## config.mk

```make
export PLATFORM = asap7
export DESIGN_NAME = fmul_pipe
export DESIGN_NICKNAME = d
export VERILOG_FILES = /design/src/rtl/fpu_pkg.sv /design/src/rtl/fmul_round.sv /design/src/rtl/fmul_pipe.sv
export SDC_FILE = /design/constraint.sdc
export NUM_CORES = 2
export LEC_CHECK = 0
export BUFFER_PORTS_ARGS = -buffer_cell BUFx2_ASAP7_75t_R
export CORE_ASPECT_RATIO = 0.9
export CORE_MARGIN = 1
export CORE_UTILIZATION = 50
export CORNER = TC
export DETAILED_ROUTE_END_ITERATION = 10
export GPL_TIMING_DRIVEN = 0
export MAX_ROUTING_LAYER = M5
export PLACE_DENSITY_LB_ADDON = 0.12
export SYNTH_ARGS = -nofsm -noshare
export SYNTH_HDL_FRONTEND = slang
export SYNTH_SLANG_ARGS = --single-unit
```

## constraint.sdc

```tcl
# times in ps, capacitances in fF
create_clock -name clk -period 1160 [get_ports clk]
set_clock_uncertainty 10 [all_clocks]
set_input_delay 116 -clock clk [delete_from_list [all_inputs] [get_ports clk]]
set_output_delay 116 -clock clk [all_outputs]
set_load 2 [all_outputs]
```

## src/rtl/fpu_pkg.sv

```systemverilog
// Shared single-precision-style format constants, special-value classes and
// the pipeline stage records used by the floating-point multiplier.
package fpu_pkg;

  localparam int FP_EXP_W = 8;
  localparam int FP_MAN_W = 23;
  localparam int FP_TAG_W = 4;
  localparam int FP_SIG_W = FP_MAN_W + 1;
  localparam int FP_LO_W  = FP_SIG_W / 2;
  localparam int FP_HI_W  = FP_SIG_W - FP_LO_W;

  typedef enum logic [1:0] {ZERO, NORM, INF, NAN} cls_e;

  function automatic int bias(input int exp_w);
    return (1 << (exp_w - 1)) - 1;
  endfunction

  // Exponents are two's complement, two bits wider than the field, so that
  // underflow and overflow remain visible until the final packing.
  typedef struct packed {
    logic                          sign;
    logic [FP_EXP_W+1:0]           exp;
    cls_e                          cls;
    logic [FP_SIG_W+FP_HI_W-1:0]   pp_hi;
    logic [FP_SIG_W+FP_LO_W-1:0]   pp_lo;
    logic                          rnd_mode;
    logic [FP_TAG_W-1:0]           tag;
  } s1_t;

  typedef struct packed {
    logic                          sign;
    logic [FP_EXP_W+1:0]           exp;
    cls_e                          cls;
    logic [FP_SIG_W-1:0]           sig;
    logic                          guard;
    logic                          round;
    logic                          sticky;
    logic                          rnd_mode;
    logic [FP_TAG_W-1:0]           tag;
  } s2_t;

endpackage

```

## src/rtl/fmul_round.sv

```systemverilog
// Rounds a normalised significand using guard/round/sticky bits and
// renormalises when the increment carries out of the significand.
module fmul_round #(
  parameter int EXP_W = 8,
  parameter int MAN_W = 23
) (
  input  logic [MAN_W:0]   sig,
  input  logic             guard,
  input  logic             round,
  input  logic             sticky,
  input  logic             rnd_mode,
  input  logic [EXP_W+1:0] exp_in,
  output logic [MAN_W-1:0] man,
  output logic [EXP_W+1:0] exp_out
);

  logic             inc;
  logic [MAN_W+1:0] sum;

  assign inc = !rnd_mode && guard && (round || sticky || sig[0]);
  assign sum = {1'b0, sig} + (MAN_W+2)'(inc);

  // A carry out can only come from an all-ones significand, so the result is exactly 2.0.
  assign man     = sum[MAN_W+1] ? sum[MAN_W:1] : sum[MAN_W-1:0];
  assign exp_out = exp_in + (EXP_W+2)'(sum[MAN_W+1]);

endmodule

```

## src/rtl/fmul_pipe.sv

```systemverilog
// Three-stage pipelined floating-point multiplier with valid/ready handshakes,
// flush-to-zero inputs, selectable rounding and a sideband tag.
module fmul_pipe
  import fpu_pkg::*;
#(
  parameter int EXP_W = FP_EXP_W,
  parameter int MAN_W = FP_MAN_W,
  parameter int TAG_W = FP_TAG_W
) (
  input  logic                 clk,
  input  logic                 rstn,
  input  logic                 in_valid,
  output logic                 in_ready,
  input  logic [EXP_W+MAN_W:0] x1,
  input  logic [EXP_W+MAN_W:0] x2,
  input  logic                 rnd_mode,
  input  logic [TAG_W-1:0]     in_tag,
  output logic                 out_valid,
  input  logic                 out_ready,
  output logic [EXP_W+MAN_W:0] y,
  output logic [TAG_W-1:0]     out_tag,
  output logic [2:0]           flags
);

  localparam int SIG_W  = MAN_W + 1;
  localparam int PROD_W = 2 * SIG_W;
  localparam int LO_W   = SIG_W / 2;
  localparam logic [EXP_W-1:0] EXP_ONES = '1;
  localparam logic [EXP_W+1:0] BIAS_E   = (EXP_W+2)'(bias(EXP_W));

  function automatic cls_e classify(input logic [EXP_W+MAN_W:0] x);
    if (x[MAN_W +: EXP_W] == '0)       return ZERO;
    if (x[MAN_W +: EXP_W] == EXP_ONES) return (x[MAN_W-1:0] == '0) ? INF : NAN;
    return NORM;
  endfunction

  s1_t                 s1_d, s1_q;
  s2_t                 s2_d, s2_q;
  logic                v1, v2, v3;
  logic                en1, en2, en3;
  cls_e                c1, c2;
  logic [SIG_W-1:0]    a_sig, b_sig;
  logic [PROD_W-1:0]   prod, norm;
  logic [MAN_W-1:0]    man_r;
  logic [EXP_W+1:0]    exp_r;
  logic [EXP_W+MAN_W:0] y_d;
  logic [2:0]          flags_d;

  // A stage may load when it is empty or its content moves on this cycle.
  assign en3       = !v3 || out_ready;
  assign en2       = !v2 || en3;
  assign en1       = !v1 || en2;
  assign in_ready  = en1;
  assign out_valid = v3;

  always_comb begin
    // NOTE: every combinational output gets a default first so no path can infer a latch.
    s1_d  = '0;
    c1    = classify(x1);
    c2    = classify(x2);
    a_sig = {1'b1, x1[MAN_W-1:0]};
    b_sig = {1'b1, x2[MAN_W-1:0]};
    s1_d.sign = x1[EXP_W+MAN_W] ^ x2[EXP_W+MAN_W];
    s1_d.exp  = {2'b00, x1[MAN_W +: EXP_W]} + {2'b00, x2[MAN_W +: EXP_W]} - BIAS_E;
    if (c1 == NAN || c2 == NAN || (c1 == INF && c2 == ZERO) || (c1 == ZERO && c2 == INF))
      s1_d.cls = NAN;
    else if (c1 == INF || c2 == INF)
      s1_d.cls = INF;
    else if (c1 == ZERO || c2 == ZERO)
      s1_d.cls = ZERO;
    else
      s1_d.cls = NORM;
    s1_d.pp_hi    = a_sig * b_sig[SIG_W-1:LO_W];
    s1_d.pp_lo    = a_sig * b_sig[LO_W-1:0];
    s1_d.rnd_mode = rnd_mode;
    s1_d.tag      = in_tag;
  end

  always_comb begin
    s2_d = '0;
    prod = {s1_q.pp_hi, LO_W'(0)} + PROD_W'(s1_q.pp_lo);
    norm = prod[PROD_W-1] ? prod : prod << 1;
    s2_d.sign     = s1_q.sign;
    s2_d.exp      = s1_q.exp + (EXP_W+2)'(prod[PROD_W-1]);
    s2_d.cls      = s1_q.cls;
    s2_d.sig      = norm[PROD_W-1 -: SIG_W];
    s2_d.guard    = norm[PROD_W-1-SIG_W];
    s2_d.round    = norm[PROD_W-2-SIG_W];
    s2_d.sticky   = |norm[PROD_W-3-SIG_W:0];
    s2_d.rnd_mode = s1_q.rnd_mode;
    s2_d.tag      = s1_q.tag;
  end

  fmul_round #(.EXP_W(EXP_W), .MAN_W(MAN_W)) u_round (
    .sig      (s2_q.sig),
    .guard    (s2_q.guard),
    .round    (s2_q.round),
    .sticky   (s2_q.sticky),
    .rnd_mode (s2_q.rnd_mode),
    .exp_in   (s2_q.exp),
    .man      (man_r),
    .exp_out  (exp_r)
  );

  always_comb begin
    y_d     = '0;
    flags_d = 3'b000;
    case (s2_q.cls)
      NAN: begin
        y_d     = {1'b0, EXP_ONES, 1'b1, (MAN_W-1)'(0)};
        flags_d = 3'b100;
      end
      INF:  y_d = {s2_q.sign, EXP_ONES, MAN_W'(0)};
      ZERO: y_d = {s2_q.sign, (EXP_W+MAN_W)'(0)};
      default: begin
        if (!exp_r[EXP_W+1] && (exp_r[EXP_W] || exp_r[EXP_W-1:0] == EXP_ONES)) begin
          y_d     = {s2_q.sign, EXP_ONES, MAN_W'(0)};
          flags_d = 3'b010;
        end else if (exp_r[EXP_W+1] || exp_r == '0) begin
          y_d     = {s2_q.sign, (EXP_W+MAN_W)'(0)};
          flags_d = 3'b001;
        end else begin
          y_d = {s2_q.sign, exp_r[EXP_W-1:0], man_r};
        end
      end
    endcase
  end

  // NOTE: sequential state uses non-blocking assignments so every stage samples pre-edge values.
  always_ff @(posedge clk or negedge rstn) begin
    if (!rstn) begin
      v1      <= 1'b0;
      v2      <= 1'b0;
      v3      <= 1'b0;
      y       <= '0;
      out_tag <= '0;
      flags   <= 3'b000;
    end else begin
      if (en1) v1 <= in_valid;
      if (en2) v2 <= v1;
      if (en3) v3 <= v2;
      if (en3 && v2) begin
        y       <= y_d;
        out_tag <= s2_q.tag;
        flags   <= flags_d;
      end
    end
  end

  // NOTE: inner datapath registers carry no reset; the valid bits alone decide what they mean.
  always_ff @(posedge clk) begin
    if (en1) s1_q <= s1_d;
    if (en2) s2_q <= s2_d;
  end

endmodule

```

==> impl_metrics.ini <==
[timing]
setup_ws_ps = 125.4
max_freq_ghz = 0.9665
tightest_slew_ps = 213.7
fin_tns_setup_ps = 0
final_hold_viol_count = 0
finalCritPeriodShare_pct = 89.19
hold_ws_ps = 42.50
min_period_ps = 1035
finalMaxSlewViolations = 0
rsz0062_at_grt = false
relSlewSlack_pct = 33.23
finalSetupViolations = 0

[worst_hold_path]
min_path_type = reg -> reg
min_from = s1_q[11]
whs_path_depth = 1

[placed_design]
gp_congestion = 0.7223
place_ws_ps = 51.91
dpl.hpwl_um = 7927
place_area_um2 = 405.3
port_buffers = 96
dp_cells = 3778

[worst_setup_path]
cp_max_fo = 10
timing.rr.start = s2_q[9]
r2r_cells = 13
path_class = in -> reg
critPathCaptureType = flop
cp.arrival_ps = 1081
cp.required_ps = 1207
cp-startpoint = x1[1]
critPathLaunchType = primary input

[yosys]
synth.distinct_cells = 45
postSynthAreaPerCell_um2 = 0.1146
synth_area_um2 = 389.4
ys_ff_latch = 177
ys_warn_count = 1
synth_cells = 3398
ys_seq_area_share_pct = 14.20

[power]
switchingPower_mw = 1.576
vdd_drop_max_mv = 4.774
combPwrFrac_pct = 82.1
p_int_mw = 2.080
clock_power_share_pct = 5.9
p_leak_nw = 291.3
switching_share_pct = 43.11
power.density_mw_per_mm2 = 8838
pwr-share-seq_pct = 12.0

[floorplan]
start_util_pct = 50.62
ios = 114
die_h_um = 28.48
rows = 97
die_area_um2 = 894.6
coreArea_um2 = 769.4
die_x_um = 31.42

[layout]
drive_gt1_share_pct = 38.24
antenna_cells = 0
fin_cells = 3810
syn_to_final_growth_pct = 6.230
finalNetCount = 4064
fin_area_um2 = 413.7

[clock_tree]
insertion_delay_ps = 82
cts_resized = 0
numCtsBuffers = 17
cts_tree = built
clkTransAtPathRegs_ps = 14
htree_levels = 4
cts_hold_buf = 0
clockBufferDepth = 2
clockRootBuffer = BUFx8
clock-sinks = 177
cts_setup_buffers = 0

[global_route]
grt-ovfl-total = 0
grt_pass1_vias = 26103
grt_max_degree = 43
grt_util_all_layers_pct = 16.68
grt_first_pass_wirelength_um = 14400

[run]
maxCapViolations = 0

[detailed_routing]
wl_per_cell_um = 2.437
vias = 27230
drt_wl_total_um = 9286
first_pass_iters = 5
drtIter0Drc = 704
drt-vias-per-instance = 7.147
ant_nets = 0
route.detailed.drc = 0

[outcome]
status = complete, no violations
layout by cell type (no fill, tap or decap), drive strengths merged, types with 5 or more instances in the layout:
| cell | synthesis | routed |
|---|---|---|
| MAJ | 77 | 77 |
| AOI21 | 41 | 41 |
| AO31 | 5 | 5 |
| OAI22 | 5 | 5 |
| OA211 | 30 | 30 |
| OA22 | 12 | 12 |
| XNOR2 | 170 | 170 |
| AND4 | 27 | 27 |
| OR3 | 77 | 77 |
| OR5 | 12 | 12 |
| TIEHI | 1 | 42 |
| AND2 | 482 | 482 |
| AO22 | 10 | 10 |
| NAND2 | 212 | 212 |
| NOR2 | 111 | 111 |
| INV | 740 | 747 |
| AND3 | 32 | 32 |
| AO21 | 142 | 142 |
| AOI22 | 15 | 15 |
| OR2 | 72 | 72 |
| NAND3 | 5 | 5 |
| FA | 437 | 437 |
| NOR3 | 5 | 5 |
| OA21 | 75 | 75 |
| BUF | 185 | 304 |
| OA31 | 7 | 7 |
| DFFHQN | 135 | 135 |
| OAI21 | 34 | 34 |
| OR4 | 45 | 45 |
| XOR2 | 105 | 105 |
| AND5 | 7 | 7 |
| DFFASRHQN | 42 | 42 |
| AO32 | 25 | 25 |
| AO221 | 8 | 8 |
synthesized netlist by cell type (all sizes together):
| library cell | number | area share (%) |
|---|---|---|
| AND2 | 482 | 11 |
| AND3 | 32 | 0.72 |
| AND4 | 27 | 0.71 |
| AND5 | 7 | 0.21 |
| AO21 | 142 | 3.2 |
| AO211 | 2 | 0.12 |
| AO22 | 10 | 0.35 |
| AO221 | 8 | 0.30 |
| AO31 | 5 | 0.30 |
| AO32 | 25 | 0.78 |
| AOI21 | 41 | 1.2 |
| AOI211 | 3 | 0.13 |
| AOI22 | 15 | 0.56 |
| AOI221 | 2 | 0.10 |
| BUF | 185 | 3.5 |
| DFFASRHQN | 42 | 4.1 |
| DFFHQN | 135 | 10 |
| FA | 437 | 23 |
| INV | 740 | 8.3 |
| MAJ | 77 | 2.6 |
| NAND2 | 212 | 4.8 |
| NAND3 | 5 | 0.21 |
| NOR2 | 111 | 2.5 |
| NOR3 | 5 | 0.21 |
| OA21 | 75 | 2.0 |
| OA211 | 30 | 0.90 |
| OA22 | 12 | 0.45 |
| OA222 | 2 | 0.090 |
| OA31 | 7 | 0.39 |
| OA33 | 1 | 0.037 |
| OAI21 | 34 | 1.0 |
| OAI22 | 5 | 0.19 |
| OR2 | 72 | 1.6 |
| OR3 | 77 | 1.7 |
| OR4 | 45 | 1.2 |
| OR5 | 12 | 0.36 |
| TIEHI | 1 | 0.011 |
| XNOR2 | 170 | 7.0 |
| XOR2 | 105 | 4.3 |
power groups by stage:
stage	sequential [mW]	combinational, mW	clock (mW)
global placement	0.442	2.97	0
global route	0.444	3.15	0.223
CTS	0.439	3.00	0.218
finish	0.438	3.00	0.216
detailed placement	0.444	3.00	0
floorplan	0.431	2.69	0
cell type report:
cell class                      count  area [um2]
Tie cell                           42       1.837
Clock inverter                      9       1.341
Tap cell                          243       7.086
Fill cell                        4281       355.7
Buffer                            185       13.72
Sequential cell                   177       55.29
Clock buffer                       23       7.042
Timing Repair Buffer               96       6.998
Inverter                          740       32.37
Multi-Input combinational cell   2295       288.0
per-layer routing:
layer	up-vias	global-route usage [%]	routed length, um
M7	-	-	0
M3	1699	27.10	4671
M6	0	-	0
M1	9665	-	-
M4	223	3.515	1060
M2	15643	29.15	3277
M5	0	2.450	276
metrics by stage:
stage                     power [mW]  util (%)
after floorplan                3.118         -
after global placement         3.408     52.68
after detailed placement       3.444     52.68
after CTS                      3.659     53.77
after global routing           3.813     53.77
final                          3.656     53.77
sequential cells by signal (all words and copies together) (netlist names):
name	count
out_valid	1
s1_q	90
v1	1
v2	1
y	32
out_tag	4
flags	3
s2_q	45
worst paths after layout:
check                      slack (ps)        to
setup / recovery                  125  s1_q[40]
hold / removal                     43  s1_q[11]
setup reg to reg                  545     y[18]
hold reg to reg                    43  s1_q[11]
max in group asynchronous        1030        v1
min in group asynchronous          50     y[15]
cell families (layout without fill, tap and decap cells):
logic type	Yosys count	after routing	share of synthesized area, %
AOI/OAI and AO/OA	419	419	12.10
xor gates and xnor gates	275	275	11.33
adders and majority gates	514	514	25.50
buffers and inverters	925	1053	11.83
DFF	177	177	14.20
other	1	42	0.01123
and+or+nand+nor	1087	1087	25.02
critical path, stage by stage:
cell and delay (ps):
BUFx2 29, BUFx2 46, BUFx2 48, BUFx2 48
AND2x2 34, FAx1 65, INVx1 17, AND2x2 25
FAx1 64, XOR2x2 48, FAx1 67, NOR2x1 26
FAx1 28, INVx1 22, FAx1 29, MAJx2 41
OA21x2 29, OR4x1 40, AO21x1 26, AO21x1 26
OA211x2 37, OR3x1 37, AO221x1 39, AND3x1 26
OR4x1 42, AOI22x1 16
No activity file was read; power rests on OpenSTA's default activity.
